### config.mk
export PLATFORM = ihp-sg13g2
export DESIGN_NAME = spi_lcd_rx
export DESIGN_NICKNAME = d
export VERILOG_FILES = /design/src/rtl/spi_lcd_pkg.sv /design/src/rtl/spi_lcd_rx_fifo.sv /design/src/rtl/spi_lcd_rx.sv
export SDC_FILE = /design/constraint.sdc
export NUM_CORES = 1
export LEC_CHECK = 0
export BUFFER_PORTS_ARGS = -buffer_cell sg13g2_buf_2
export CAP_MARGIN = 25
export CORE_ASPECT_RATIO = 0.8
export CORE_MARGIN = 20
export CORE_UTILIZATION = 59
export CTS_BUF_LIST = sg13g2_buf_8 sg13g2_buf_16
export CTS_CLUSTER_DIAMETER = 50
export DETAILED_ROUTE_END_ITERATION = 7
export MAX_ROUTING_LAYER = Metal4
export PLACE_DENSITY = 0.82
export SYNTH_ARGS = -nofsm -noshare
export SYNTH_HDL_FRONTEND = slang
export SYNTH_HIERARCHICAL = 1
export SYNTH_SLANG_ARGS = --single-unit
### constraint.sdc
create_clock -name clk -period 1.7 [get_ports clk]
set_input_delay 0.085 -clock clk [delete_from_list [all_inputs] [get_ports clk]]
set_output_delay 0.085 -clock clk [all_outputs]
set_load 0.01 [all_outputs]
### src/rtl/spi_lcd_pkg.sv
// Shared types for the LCD SPI receive path: byte width, the decoded-byte
// record carried through the FIFO, and the receiver FSM states.
package spi_lcd_pkg;

    localparam int BYTE_W = 8;

    // One decoded byte plus the register-select level captured with it
    typedef struct packed {
        logic              is_data;
        logic [BYTE_W-1:0] data;
    } lcd_byte_t;

    typedef enum logic {
        IDLE,
        SHIFT
    } rx_state_t;

endpackage

### src/rtl/spi_lcd_rx_fifo.sv
// Synchronous FIFO of decoded LCD bytes. Pointers carry one extra wrap bit
// so full and empty are distinguished without a separate counter. A push
// while full is accepted only when a pop frees the head in the same cycle.
module spi_lcd_rx_fifo
    import spi_lcd_pkg::*;
#(
    parameter int FIFO_DEPTH = 4
) (
    input  logic      clk,
    input  logic      rst,
    input  logic      push,
    input  lcd_byte_t din,
    input  logic      pop,
    output lcd_byte_t dout,
    output logic      empty,
    output logic      full
);

    localparam int AW = $clog2(FIFO_DEPTH);
    localparam int PW = AW + 1;

    lcd_byte_t       mem [FIFO_DEPTH];
    logic [PW-1:0]   wr_ptr;
    logic [PW-1:0]   rd_ptr;
    logic            do_push;
    logic            do_pop;

    // Status flags and accepted operations, all from registered pointers
    always_comb begin
        empty   = (wr_ptr == rd_ptr);
        full    = (wr_ptr[AW] != rd_ptr[AW]) && (wr_ptr[AW-1:0] == rd_ptr[AW-1:0]);
        do_pop  = pop && !empty;
        do_push = push && (!full || do_pop);
        dout    = mem[rd_ptr[AW-1:0]];
    end

    // Storage and pointer update; storage is cleared so the head reads zero after reset
    always_ff @(posedge clk) begin
        if (rst) begin
            wr_ptr <= '0;
            rd_ptr <= '0;
            for (int i = 0; i < FIFO_DEPTH; i++) begin
                mem[i] <= '0;
            end
        end else begin
            if (do_push) begin
                mem[wr_ptr[AW-1:0]] <= din;
                wr_ptr              <= wr_ptr + PW'(1);
            end
            if (do_pop) begin
                rd_ptr <= rd_ptr + PW'(1);
            end
        end
    end

endmodule

### src/rtl/spi_lcd_rx.sv
// LCD SPI receiver: oversamples lcd_clk/lcd_cs/lcd_rs/lcd_data in the system
// clock domain, rebuilds MSB-first bytes on lcd_clk rising edges and queues
// them with their register-select bit for a valid/ready consumer.
//
// Output stream: a byte transfers on every clk edge where rx_valid and
// rx_ready are both high; rx_data/rx_is_data hold while rx_valid is high and
// rx_ready is low. rx_valid never depends on rx_ready.
module spi_lcd_rx
    import spi_lcd_pkg::*;
#(
    parameter int SYNC_STAGES = 2,
    parameter int FIFO_DEPTH  = 4,
    parameter int CNT_W       = 16
) (
    input  logic             clk,
    input  logic             rst,
    input  logic             lcd_resetn,
    input  logic             lcd_clk,
    input  logic             lcd_cs,
    input  logic             lcd_rs,
    input  logic             lcd_data,
    output logic [7:0]       rx_data,
    output logic             rx_is_data,
    output logic             rx_valid,
    input  logic             rx_ready,
    output logic             frame_err,
    output logic             overflow,
    output logic [CNT_W-1:0] byte_cnt
);

    logic [SYNC_STAGES-1:0] clk_sync, cs_sync, rs_sync, data_sync, rstn_sync;
    logic                   clk_s, cs_s, rs_s, data_s, rstn_s;
    logic                   clk_d, cs_d;
    logic                   clk_rise, cs_rise;

    rx_state_t              state, state_n;
    logic [2:0]             bitcnt, bitcnt_n;
    logic [BYTE_W-1:0]      shift_reg, shift_n;
    logic                   byte_done, fe_n;

    logic                   push_q;
    lcd_byte_t              push_byte;
    lcd_byte_t              head;
    logic                   fifo_empty, fifo_full;

    // Synchronizer chains plus one edge-detect register; reset loads idle line levels
    always_ff @(posedge clk) begin
        if (rst) begin
            clk_sync  <= '0;
            cs_sync   <= '1;
            rs_sync   <= '0;
            data_sync <= '0;
            rstn_sync <= '1;
            clk_d     <= 1'b0;
            cs_d      <= 1'b1;
        end else begin
            clk_sync  <= {clk_sync[SYNC_STAGES-2:0], lcd_clk};
            cs_sync   <= {cs_sync[SYNC_STAGES-2:0], lcd_cs};
            rs_sync   <= {rs_sync[SYNC_STAGES-2:0], lcd_rs};
            data_sync <= {data_sync[SYNC_STAGES-2:0], lcd_data};
            rstn_sync <= {rstn_sync[SYNC_STAGES-2:0], lcd_resetn};
            clk_d     <= clk_s;
            cs_d      <= cs_s;
        end
    end

    // Synced levels and edge strobes
    always_comb begin
        clk_s    = clk_sync[SYNC_STAGES-1];
        cs_s     = cs_sync[SYNC_STAGES-1];
        rs_s     = rs_sync[SYNC_STAGES-1];
        data_s   = data_sync[SYNC_STAGES-1];
        rstn_s   = rstn_sync[SYNC_STAGES-1];
        clk_rise = clk_s && !clk_d;
        cs_rise  = cs_s && !cs_d;
    end

    // FSM state, bit counter and shift register
    always_ff @(posedge clk) begin
        if (rst) begin
            state     <= IDLE;
            bitcnt    <= '0;
            shift_reg <= '0;
        end else begin
            state     <= state_n;
            bitcnt    <= bitcnt_n;
            shift_reg <= shift_n;
        end
    end

    // Next-state: shift on lcd_clk rises, emit on the 8th, flag partial bytes on CS release
    always_comb begin
        state_n   = state;
        bitcnt_n  = bitcnt;
        shift_n   = shift_reg;
        byte_done = 1'b0;
        fe_n      = 1'b0;
        case (state)
            IDLE: begin
                if (rstn_s && !cs_s) begin
                    state_n  = SHIFT;
                    bitcnt_n = '0;
                end
            end
            SHIFT: begin
                if (!rstn_s) begin
                    // Panel reset silently abandons any partial byte
                    state_n  = IDLE;
                    bitcnt_n = '0;
                end else begin
                    if (clk_rise) begin
                        shift_n  = {shift_reg[BYTE_W-2:0], data_s};
                        bitcnt_n = bitcnt + 3'd1;
                        if (bitcnt == 3'd7) begin
                            byte_done = 1'b1;
                            bitcnt_n  = '0;
                        end
                    end
                    if (cs_rise) begin
                        state_n  = IDLE;
                        bitcnt_n = '0;
                        fe_n     = (bitcnt != 3'd0) && !byte_done;
                    end
                end
            end
            default: begin
                state_n  = IDLE;
                bitcnt_n = '0;
            end
        endcase
    end

    // Register the push request and frame error so every output comes from a flop
    always_ff @(posedge clk) begin
        if (rst) begin
            push_q    <= 1'b0;
            push_byte <= '0;
            frame_err <= 1'b0;
        end else begin
            push_q            <= byte_done;
            push_byte.is_data <= rs_s;
            push_byte.data    <= shift_n;
            frame_err         <= fe_n;
        end
    end

    // Byte counter counts every push request; overflow latches on a dropped byte
    always_ff @(posedge clk) begin
        if (rst) begin
            byte_cnt <= '0;
            overflow <= 1'b0;
        end else if (push_q) begin
            byte_cnt <= byte_cnt + CNT_W'(1);
            if (fifo_full && !rx_ready) begin
                overflow <= 1'b1;
            end
        end
    end

    spi_lcd_rx_fifo #(
        .FIFO_DEPTH (FIFO_DEPTH)
    ) u_fifo (
        .clk   (clk),
        .rst   (rst),
        .push  (push_q),
        .din   (push_byte),
        .pop   (rx_ready),
        .dout  (head),
        .empty (fifo_empty),
        .full  (fifo_full)
    );

    // Stream outputs from the FIFO head
    always_comb begin
        rx_data    = head.data;
        rx_is_data = head.is_data;
        rx_valid   = !fifo_empty;
    end

endmodule

# Word level (Yosys, flattened, before mapping)
# Memory sizes are Yosys's and may differ from the RTL's. A register that Yosys moved wholly into a read port is not among the register bits.
# Cells that the tools add are included.
# totals
reg_bits,50
mem_bits_rw,36
input_bits,8
out_inout_bits,28
wordCells,81
memories,1
# mem_list
name,depth,word_bits,read_ports,rd_ports_with_merged_regs,write_ports,line_no,source
u_fifo.mem,4,9,1,1,4,spi_lcd_rx_fifo.sv:22,lcd_byte_t mem [FIFO_DEPTH];
# classes
add_sub_neg,4
eq_ne,6
muxes,27
n_bitwise,3
reduce_logical,23
# op_table
op,count
8-bit two-way mux,3
"16-bit by 1-bit adder with 16-bit output, second input constant",1
3-bit two-way mux,5
1-bit two-way mux,13
"3-bit by 1-bit adder with 3-bit output, second input constant",3
9-bit two-way mux,1
9-bit OR reduction,1
1-bit logical AND,8
1-bit logical NOT,7
2-bit two-way mux,3
3-bit case mux with 2 select lines,1
"4-bit != test, second input constant",1
2-bit AND reduction,2
4-bit OR reduction,1
3-bit == test,1
"3-bit == test, second input constant",1
1-bit inverter,3
3-bit AND reduction,1
3-bit nonzero test,1
3-bit OR reduction,1
2-bit == test,1
"2-bit != test, second input constant",1
1-bit case mux with 2 select lines,1
1-bit logical OR,1
1-bit != test,1

# Logic depth before layout (Yosys ltp)
# Gate-level depths: netlist of run 1.
# logic_depth
ltp_word,10
ltp_mapped,7
mapped_depth_nobuf,5

# By module
# The synthesis of run 1 kept the hierarchy.
# modules_own_cells
mod,n_inst,cells_per_inst,area_per_inst_um2,seq_area_each_um2
spi_lcd_rx_fifo,1,202,4049.7,2155.5
spi_lcd_rx,1,189,3518.1,2155.5

# Worst setup path before layout of run 1
# Ideal clock, no wire load.
# synth_path
kind,register to register
startpoint,reg u_fifo.wr_ptr[1]
endpoint,mem u_fifo/mem[0][0] in the netlist's numbering
setup_ns,0.122
t_arrival_ns,1.091
t_required_ns,1.578
slack_ns,0.487
path_stages_with_launch,5
n_path_buf,0
synth_period_minus_slack_ns,1.213
cell_sequence,dfrbpq_1 > xor2_1 > nor4_2 > nor4_2 > mux2_1
# synth_rtl
element,line_no,source
start: declaration,spi_lcd_rx_fifo.sv:23,logic [PW-1:0] wr_ptr;
start signal: assignment,spi_lcd_rx_fifo.sv:48,wr_ptr <= wr_ptr + PW'(1);
end: declaration,spi_lcd_rx_fifo.sv:22,

==> key figures, run 1 <==
Finish
  – Area Growth Syn to Fin: 24.1%
  – Post-layout util: ~76%
  – Diode count: 0
  – Share of layout cells above drive strength 1: a little under an eighth
  – NumNets Final: about 550
  – Final non-filler cell total: 547

Detailed routing
  – Wire length on Metal3: a little over 5 mm
  – Antenna-violating nets left: 0
  – Post-route DRC violation count: 0
  – Via count: 2970
  – DRT Metal2 WL: 6.76 mm
  – DR WL Metal4: around 120 um
  – Vias per cell: approximately 5.4
  – Max Used Layer: Metal4
  – Wire length per cell: around 22 um
  – DRT iter0 DRCs: about 140
  – Wirelength, routed: around 12 mm
  – TritonRoute pass-1 iters: 4

Synthesis
  – Gate Count Post-Synth: 391
  – Synth warn: 4
  – Ys flop type: dfrbpq_1
  – Register area share after synthesis: approximately 57%
  – Synthesized area: roughly 7600 um2
  – Synthesis-stage register bit count: 88
  – Yosys cell types: 33
  – Avg Cell Area, Syn: about 19 um2

Clock network
  – # hold bufs at CTS: 5
  – Clock transition at path regs: ~30 ps
  – CTS tree: done
  – Total CTS buffers: 17
  – Post-CTS setup buffer count: 0
  – CTS root buf: buf_8
  – Max clock buf depth: 2
  – Clock Sinks: between 80 and 90
  – Insertion delay to the later sink of the worst-skew pair: 290 ps
  – Post_cts resized: 0
  – H-tree levels: 4

Critical path
  – Crit-path max FO: 8
  – Crit path launch type: flop
  – Buffers & Inverters on Critical Path: 1
  – Worst Setup End Kind: flop
  – Reg2reg setup slack: 280 ps
  – Crit path cell chain: xor2_1, nor4_2, nor4_1, buf_2, mux2_1
  – Critical path class: reg -> reg
  – CP Data Required Time: ~1900 ps
  – Worst path arrival time: between 1500 and 2000 ps
  – Crit-path slowest cell: dfrbpq_1
  – CP max stage delay: about 280 ps
  – Top delay family on crit path: simple AND/OR/NAND/NOR gates

Die
  – Die outline height: 141 um
  – Core ar.: around 12000 um2
  – FP Rows: 26
  – I/O pins: 36
  – Chip Width: roughly 170 um
  – Initial core utilization: roughly three fifths
  – Die footprint: between 20000 and 25000 um2
  – Well-Tap Cells: 0

Status
  – Status: complete, but fails checks
  – Failing checks: fanout limit

Pwr
  – Leak Pwr: roughly 250 nW
  – Flop pwr share: a little under three fifths
  – Total Power: slightly below 5 mW
  – Clock power frac: between 40% and 50%
  – Sw Ratio: between 10% and 20%
  – Peak VDD IR: 5.32 mV
  – P_int: approximately 4.3 mW
  – Pwr dens: ~530 nW/um2
  – Combinational Power Share: 1.6%
  – Switch Pwr: approximately 0.7 mW

Timing
  – Minimum clock period: 1420 ps
  – Post-route setup TNS: 0 ps
  – Worst Tran Pin Value: between 400 and 500 ps
  – Fin crit share: 83.6%
  – Fmax: between 700 and 800 MHz
  – Max-slew violations: 0
  – Max-fanout violation count: 1
  – Post-Route Skew: around 7.6 ps
  – Final setup viols: 0
  – RSZ-0062 raised after global routing: false
  – Worst relative slew slack: 81.3%
  – Min Hold Slack: about 84 ps
  – Fin. Hold Viols: 0

GRT
  – First-pass GRT wire length: between 15 and 20 mm
  – Gr ovfl total: 0
  – Vias in the first global route: 3154
  – Gr usage total: between 10% and 20%
  – Largest net degree at the start of global routing: 17
  – Initial antenna violation count: 0

Run
  – Max_cap viols: 0

Place
  – IO buf count: 35
  – Dpl cells: between 500 and 600
  – GP Congestion: approximately 0.62
  – Post-DP HPWL: ~9.1 mm

Worst hold path
  – Hold WC Path Type: in -> reg
worst register-to-register path: cells and delay by family, from the launching register on:
family        cells  stage delay [ps]
xor+xnor          1              250
mux               1              180
flops             1              280
simple gates      2              360
buf+inv           1              230
sequential cells by signal (all words and copies together) (netlist names), named ones only:
| register | cells |
|---|---|
| u_fifo/mem | 36 |
| u_fifo/wr_ptr | 3 |
| cs_d | 1 |
| push_q | 1 |
| clk_d | 1 |
| rstn_sync | 2 |
| push_byte | 9 |
| overflow | 1 |
| u_fifo/rd_ptr | 3 |
| frame_err | 1 |
| data_sync | 2 |
| bitcnt | 3 |
| rs_sync | 2 |
| cs_sync | 2 |
| clk_sync | 2 |
| state | 1 |
| byte_cnt | 16 |
power groups by stage:
stage	combinational [mW]	sequential, mW	clock, mW
6_report	0.0807	2.81	2.05
5_1_grt	0.0917	2.81	2.16
4_1_cts	0.0763	2.81	2.08
3_5_place_dp	0.0690	2.83	0
3_3_place_gp	0.0673	2.83	0
2_1_floorplan	0.0522	2.83	0
final timing paths:
path                                                     from  cells after the start                             end
worst max-delay path            u_fifo/wr_ptr[0]$_SDFFE_PP0P_                      5  u_fifo/mem[1][4]$_SDFFCE_PN0P_
worst min-delay path                                 rx_ready                      4           overflow$_SDFFE_PP0P_
worst min register to register          rs_sync[0]$_SDFF_PP0_                      1           rs_sync[1]$_SDFF_PP0_
worst max register to register  u_fifo/wr_ptr[0]$_SDFFE_PP0P_                      5  u_fifo/mem[1][4]$_SDFFCE_PN0P_
cell usage after synthesis (all sizes together), types with 4 or more instances:
library cell	instances	area [um2]
inv	27	147
nand3	24	218
a21oi	16	145
nor2	27	196
xnor2	13	189
nand2	32	236
dfrbpq	88	4310
xor2	5	72.6
nor2b	34	316
nor4	12	196
mux4	9	343
nand4	4	43.5
or2	5	45.4
nor3	9	88.9
buf	20	174
nand2b	6	54.4
mux2	22	399
o21ai	22	200
layout make-up:
class / instances / area, um2
Sequential cell: 88 / 4310
Fill cell: 502 / 3010
Multi-Input combinational cell: 254 / 2920
Clock buffer: 17 / 749
Tie cell: 88 / 639
Timing Repair Buffer: 65 / 584
Inverter: 27 / 147
Clock inverter: 8 / 43.5
layout by cell type (no fill, tap or decap), drive strengths merged, types with 2 or more instances in the layout:
master	n
dfrbpq	88
tiehi	88
buf	77
inv	35
nor2b	34
nand2	32
nor2	27
nand3	24
o21ai	22
mux2	22
a21oi	16
xnor2	13
nor4	12
mux4	9
nor3	9
nand2b	6
or2	5
xor2	5
dlygate4sd3	5
nand4	4
and3	3
a21o	3
or3	3
a221oi	2
kinds of logic after synthesis:
family,synth area share [%]
AND/OR/NAND/NOR,19.9
flip-flops,57.0
buffers and inverters,4.24
AO/OA/AOI/OAI,5.44
multiplexers,9.81
XOR/XNOR,3.45
other,0.192
metrics by stage:
step | worst slack, ps | area [um2]
6_report | 278 | 9390
5_1_grt | 164 | 9390
4_1_cts | 284 | 9390
3_5_place_dp | 308 | 8520
3_3_place_gp | 393 | 8520
2_1_floorplan | 487 | 8190
metal layers:
metal   vias to the layer above  GRT usage, %
Metal5                        -             -
Metal4                        0             0
Metal2                     1310          18.8
Metal3                       40          11.4
Metal1                     1620             -
Note: power is estimated with default switching activity, not from simulation.
==> run 2: changes to the inputs <==
- ABC_AREA: not set -> 1
- CORE_UTILIZATION: 59 -> 53
- PLACE_DENSITY: 0.82 -> 0.78
- clock period: 1.7 -> 1.2 ns (I/O delays scaled with it)
==> key figures, run 2 <==
Detailed routing
  – Antenna-violating nets left: 0
  – Wire length per cell: 21.0 um
  – TritonRoute pass-1 iters: 4
  – Via count: 3441
  – Post-route DRC violation count: 0
  – Wirelength, routed: about 13 mm
  – Vias per cell: 5.39
  – DRT iter0 DRCs: 174

Timing
  – Final setup viols: 0
  – Min Hold Slack: ~260 ps
  – Max-slew violations: 0
  – Post-route setup TNS: 0 ps
  – Post-Route Skew: 7.03 ps
  – Fmax: about 870 MHz
  – Fin crit share: just under 100%
  – Fin. Hold Viols: 0
  – Worst Tran Pin Value: 248 ps
  – Worst relative slew slack: between 90% and 100%
  – Max-fanout violation count: 1
  – RSZ-0062 raised after global routing: true
  – Minimum clock period: roughly 1200 ps

Status
  – Status: complete, but fails checks
  – Failing checks: fanout limit

Finish
  – Share of layout cells above drive strength 1: between 10% and 20%
  – Fill count: 598
  – NumNets Final: 640
  – Largest registers: u_fifo/mem (36), byte_cnt (16), push_byte (9)
  – Area Growth Syn to Fin: 29.9%
  – Diode count: 0
  – Max reg flops: 36
  – Commonest non-fill, non-tap cell in the layout: nand2_1
  – Post-layout util: a little under three quarters
  – Biggest register: u_fifo/mem
  – Commonest non-fill, non-tap cells in the layout: nand2_1 (109), tiehi (88), dfrbpq_1 (80), nand3_1 (48), buf_2 (45)

Clock network
  – Insertion delay to the later sink of the worst-skew pair: approximately 290 ps
  – Clock transition at path regs: around 30 ps
  – H-tree levels: 4
  – CTS tree: done
  – Total CTS buffers: 17
  – Max clock buf depth: 2
  – CTS root buf: buf_8
  – Clock Sinks: 88

GRT
  – Gr usage total: around a tenth
  – Initial antenna violation count: 0
  – First-pass GRT wire length: between 20 and 25 mm
  – Vias in the first global route: ~3500
  – Largest net degree at the start of global routing: 17
  – Gr ovfl total: 0

Critical path
  – Crit-path max FO: 6
  – CP Data Required Time: 1360 ps
  – CP max stage delay: roughly 220 ps
  – Crit path cell chain: xnor2_1, buf_2, nor3_2, nor2b_2, a21oi_2, buf_2, nand2_1, nand2_1
  – Worst path arrival time: about 1300 ps
  – Worst Setup End Kind: flop
  – Crit-path slowest cell: dfrbpq_1
  – Crit path launch type: flop
  – Critical path class: reg -> reg

Synthesis
  – Post-synth top area share: between 50 and 60%
  – Yosys cell types: 26
  – Avg Cell Area, Syn: between 15 and 20 um2
  – Synth area leader: dfrbpq_1
  – Ys flop type: dfrbpq_1
  – Cell with the most instances after synthesis: nand2_1
  – Register area share after synthesis: between 50 and 60%
  – Gate Count Post-Synth: 450
  – Synth top area cells: dfrbpq_1 (59%), nand2_1 (11%), nand3_1 (5.9%)
  – Synthesis-stage register bit count: 88
  – Synthesized area: between 7000 and 8000 um2
  – Commonest cells post-synth: nand2_1 (111), dfrbpq_1 (88), nand3_1 (48)
  – Synth warn: 4

Pwr
  – Leak Pwr: 307 nW
  – Total Power: a little over 7 mW
  – Pwr dens: 739 nW/um2
  – Peak VDD IR: between 15 and 20 mV

Die
  – Die outline height: around 150 um
  – Core ar.: 13400 um2
  – Initial core utilization: around 55%
  – Die footprint: ~25000 um2
  – I/O pins: 36
  – Well-Tap Cells: 0
  – Chip Width: 172 um
  – FP Rows: 27

Worst hold path
  – Hold WC Path Type: reg -> reg

Place
  – GP Congestion: about 0.59
  – IO buf count: 35
  – Post-DP HPWL: 9.87 mm

Run
  – Max_cap viols: 0
[run 2: power breakdown]
group | switching (mW) | internal (mW) | total (mW)
clock network | 0.913 | 2.01 | 2.93
registers | 0.00950 | 3.99 | 4.00
logic | 0.0905 | 0.0466 | 0.137
total | 1.01 | 6.04 | 7.06
[run 2: routing by layer]
metal | global-route usage, % | wire length [um] | vias up
Metal4 | 0 | 454 | 0
Metal2 | 19.2 | 7640 | 1523
Metal5 | - | 0 | -
Metal3 | 10.9 | 5280 | 91
Metal1 | - | - | 1827
[run 2: worst paths after layout]
kind / startpoint / end / slack, ps / cells after the start
max: u_fifo/rd_ptr[2]$_SDFFE_PP0P_ / u_fifo/mem[0][7]$_SDFFCE_PN0P_ / 50 / 8
min: data_sync[0]$_SDFF_PP0_ / data_sync[1]$_SDFF_PP0_ / 260 / 1
max reg2reg: u_fifo/rd_ptr[2]$_SDFFE_PP0P_ / u_fifo/mem[0][7]$_SDFFCE_PN0P_ / 50 / 8
min reg2reg: data_sync[0]$_SDFF_PP0_ / data_sync[1]$_SDFF_PP0_ / 260 / 1
[run 2: layout make-up]
cell class / instances / area (um2) / share of cell area [%]
Clock buffer: 17 / 749 / 7.84
Inverter: 36 / 200 / 2.09
Clock inverter: 8 / 43.5 / 0.456
Timing Repair Buffer: 93 / 916 / 9.59
Multi-Input combinational cell: 308 / 2680 / 28.1
Tie cell: 88 / 639 / 6.68
Sequential cell: 88 / 4330 / 45.3
[run 2: per-stage QoR]
stage | worst slack [ps] | cell area (um2) | cells
global placement | 59.6 | 8500 | 596
global route | -41.6 | 9550 | 638
CTS | 1.51 | 9450 | 631
floorplan | 91.8 | 7980 | 536
detailed placement | -36.1 | 8500 | 596
finish | 46.5 | 9550 | 638
[run 2: logic make-up (layout without fill, tap and decap cells)]
| logic type | Yosys count | count (layout) | share of synthesized area, % |
|---|---|---|---|
| and+or+nand+nor | 238 | 238 | 26.8 |
| buffers and inverters | 52 | 154 | 4.98 |
| other | 2 | 88 | 0.197 |
| xor gates and xnor gates | 5 | 5 | 0.987 |
| DFF | 88 | 88 | 58.6 |
| AOI/OAI and AO/OA | 65 | 65 | 8.46 |
[run 2: repair_timing]
action / in CTS / in global routing
gates resized for setup: 0 / 18
setup buffers: 3 / 7
hold endpoints to repair: 8 / 0
pin swaps: 2 / 6
endpoints found under the setup margin: 20 / 40
hold buffers: 7 / 0
[run 2: worst max-delay path: cells and delay by family, from the launching register on]
family                    cells  cell delay, ps
AOI/OAI and AO/OA             1             100
DFF                           1             220
buffers and inverters         2             240
and+or+nand+nor               4             320
xor gates and xnor gates      1             140
==> run 3: changes to the inputs <==
- PLACE_DENSITY: 0.78 -> 0.88
==> key figures, run 3 (same netlist as run 2, synthesis figures left out) <==
Critical path
  – CP Data Required Time: between 1000 and 1500 ps
  – Crit-path slowest cell: dfrbpq_1
  – Most used cell, CP: buf_2
  – Worst R2R End: u_fifo/mem[2][6]$_SDFFCE_PN0P_
  – Critical path class: reg -> out
  – Crit-path max FO: 8
  – R2r worst-path depth: 8
  – Top delay family on crit path: buffers and inverters
  – Worst path arrival time: approximately 1100 ps
  – R2r startpoint: u_fifo/wr_ptr[2]$_SDFFE_PP0P_
  – CP max stage delay: 220 ps
  – Crit path launch type: flop
  – Reg2reg setup slack: ~51 ps
  – Crit path cell chain: inv_1, buf_2, nand2_1, a22oi_1, buf_2
  – Worst Setup End Kind: primary output
  – Buffers & Inverters on Critical Path: 3

Place
  – GP Congestion: approximately 0.6
  – Placed Area: ~8400 um2
  – IO buf count: 35
  – Dpl cells: around 590
  – Post-DP HPWL: roughly 9.6 mm

Clock network
  – CTS root buf: buf_8
  – CTS tree: done
  – Insertion delay to the later sink of the worst-skew pair: approximately 310 ps
  – Clock transition at path regs: 30 ps
  – Clock Sinks: 88
  – H-tree levels: 4
  – Max clock buf depth: 2
  – Total CTS buffers: 17

Timing
  – Max-slew violations: 0
  – Minimum clock period: 1150 ps
  – Post-Route Skew: 19.6 ps
  – Worst Tran Pin Value: around 220 ps
  – Post-route setup TNS: 0 ps
  – Fmax: between 800 and 900 MHz
  – Max-fanout violation count: 1
  – Worst relative slew slack: between 90% and 100%
  – Fin. Hold Viols: 0
  – Fin crit share: between 90 and 100%
  – Final setup viols: 0

Worst hold path
  – Hold EP: overflow$_SDFFE_PP0P_
  – Hold WC Path Type: in -> reg
  – Hold path cells: 3
  – Worst min-delay path startpoint: rx_ready

Finish
  – Commonest non-fill, non-tap cell in the layout: nand2_1
  – Max reg flops: 36
  – Area Growth Syn to Fin: 29.2%
  – Fin area: around 9500 um2
  – Final non-filler cell total: roughly 640
  – NumNets Final: about 640
  – Largest registers: u_fifo/mem (36), byte_cnt (16), push_byte (9)
  – Share of layout cells above drive strength 1: 15.1%
  – Biggest register: u_fifo/mem
  – Diode count: 0
  – Commonest non-fill, non-tap cells in the layout: nand2_1 (109), tiehi (88), dfrbpq_1 (84), nand3_1 (48), buf_2 (47)

Die
  – Well-Tap Cells: 0
  – Core ar.: roughly 13000 um2
  – Initial core utilization: 54.8%
  – Die outline height: between 100 and 150 um
  – I/O pins: 36
  – Die footprint: between 20000 and 25000 um2
  – FP Rows: 27
  – Chip Width: 172 um

Detailed routing
  – Vias per cell: between 5 and 6
  – Wirelength, routed: between 10 and 15 mm
  – Wire length per cell: 21.9 um
  – TritonRoute pass-1 iters: 4
  – Post-route DRC violation count: 0
  – Antenna-violating nets left: 0
  – DRT iter0 DRCs: roughly 260
  – Via count: about 3500

GRT
  – Gr usage total: approximately 10%
  – Initial antenna violation count: 0
  – Vias in the first global route: approximately 3400
  – Largest net degree at the start of global routing: 17
  – Gr ovfl total: 0
  – First-pass GRT wire length: approximately 21 mm

Pwr
  – Leak Pwr: between 300 and 400 nW
  – Pwr dens: 745 nW/um2
  – Peak VDD IR: roughly 16 mV

Status
  – Status: complete, but fails checks
  – Failing checks: fanout limit

Run
  – Max_cap viols: 0
## run 3: changes by cell type in the layout (fill, tap and decap cells not counted), sizes merged
cell | previous run | this run
buf | 103 | 102
dlygate4sd3 | 7 | 6
## run 3: where the power goes
group	switching (mW)	internal, mW
Clock	0.932	2.01
Combinational	0.0914	0.0426
Sequential	0.00948	3.99
Total	1.03	6.04
## run 3: layout make-up
| class | count | area, um2 |
|---|---|---|
| repair buffers | 91 | 873 |
| flip-flops and latches | 88 | 4320 |
| multi-input cells | 308 | 2680 |
| inverters | 36 | 198 |
| tie cells | 88 | 639 |
| clock buffers | 17 | 749 |
| fillers | 567 | 3920 |
| clock inverters | 8 | 43.5 |
## run 3: how the worst max path moves through the flow
stage / start / endpoint / depth (start not counted)
2_1_floorplan: push_q$_SDFF_PP0_ / byte_cnt[15]$_SDFFE_PP0P_ / 7
3_3_place_gp: u_fifo/rd_ptr[1]$_SDFFE_PP0P_ / u_fifo/mem[2][2]$_SDFFCE_PN0P_ / 8
3_5_place_dp: u_fifo/wr_ptr[2]$_SDFFE_PP0P_ / u_fifo/mem[2][1]$_SDFFCE_PN0P_ / 8
4_1_cts: u_fifo/rd_ptr[1]$_SDFFE_PP0P_ / u_fifo/mem[2][4]$_SDFFCE_PN0P_ / 8
5_1_grt: u_fifo/rd_ptr[1]$_SDFFE_PP0P_ / u_fifo/mem[2][7]$_SDFFCE_PN0P_ / 10
6_report: flop / rx_data[0] / 5
## run 3: timing repair
action	in CTS	in global routing
hold buffers	6	0
hold endpoints to repair	9	0
endpoints found under the setup margin	5	48
pin swaps	0	7
gates resized for setup	2	20
setup buffers	0	13
## run 3: worst min-delay path, delay by kind of cell
kind / cells / cell delay, ps
simple gates: 1 / 80
buf+inv: 1 / 80
compound gates: 1 / 60
## run 3: layer usage
metal | routed length (um) | up-vias | global-route usage [%]
Metal1 | - | 1825 | -
Metal2 | 8060 | 1576 | 19.9
Metal3 | 5270 | 115 | 10.6
Metal4 | 613 | 0 | 0
Metal5 | 0 | - | -
## run 3: stage by stage
| step | util, % | worst slack [ps] | hold WS [ps] | power [mW] |
|---|---|---|---|---|
| 5_1_grt | 70.8 | -38.8 | 31.5 | 7.24 |
| 3_3_place_gp | 62.7 | 70.3 | 213 | 4.14 |
| 4_1_cts | 69.3 | -1.47 | 4.90 | 7.09 |
| 3_5_place_dp | 62.7 | -17.7 | 215 | 4.14 |
| 2_1_floorplan | - | 91.8 | 150 | 4.11 |
| 6_report | 70.8 | 50.5 | 21.5 | 7.08 |
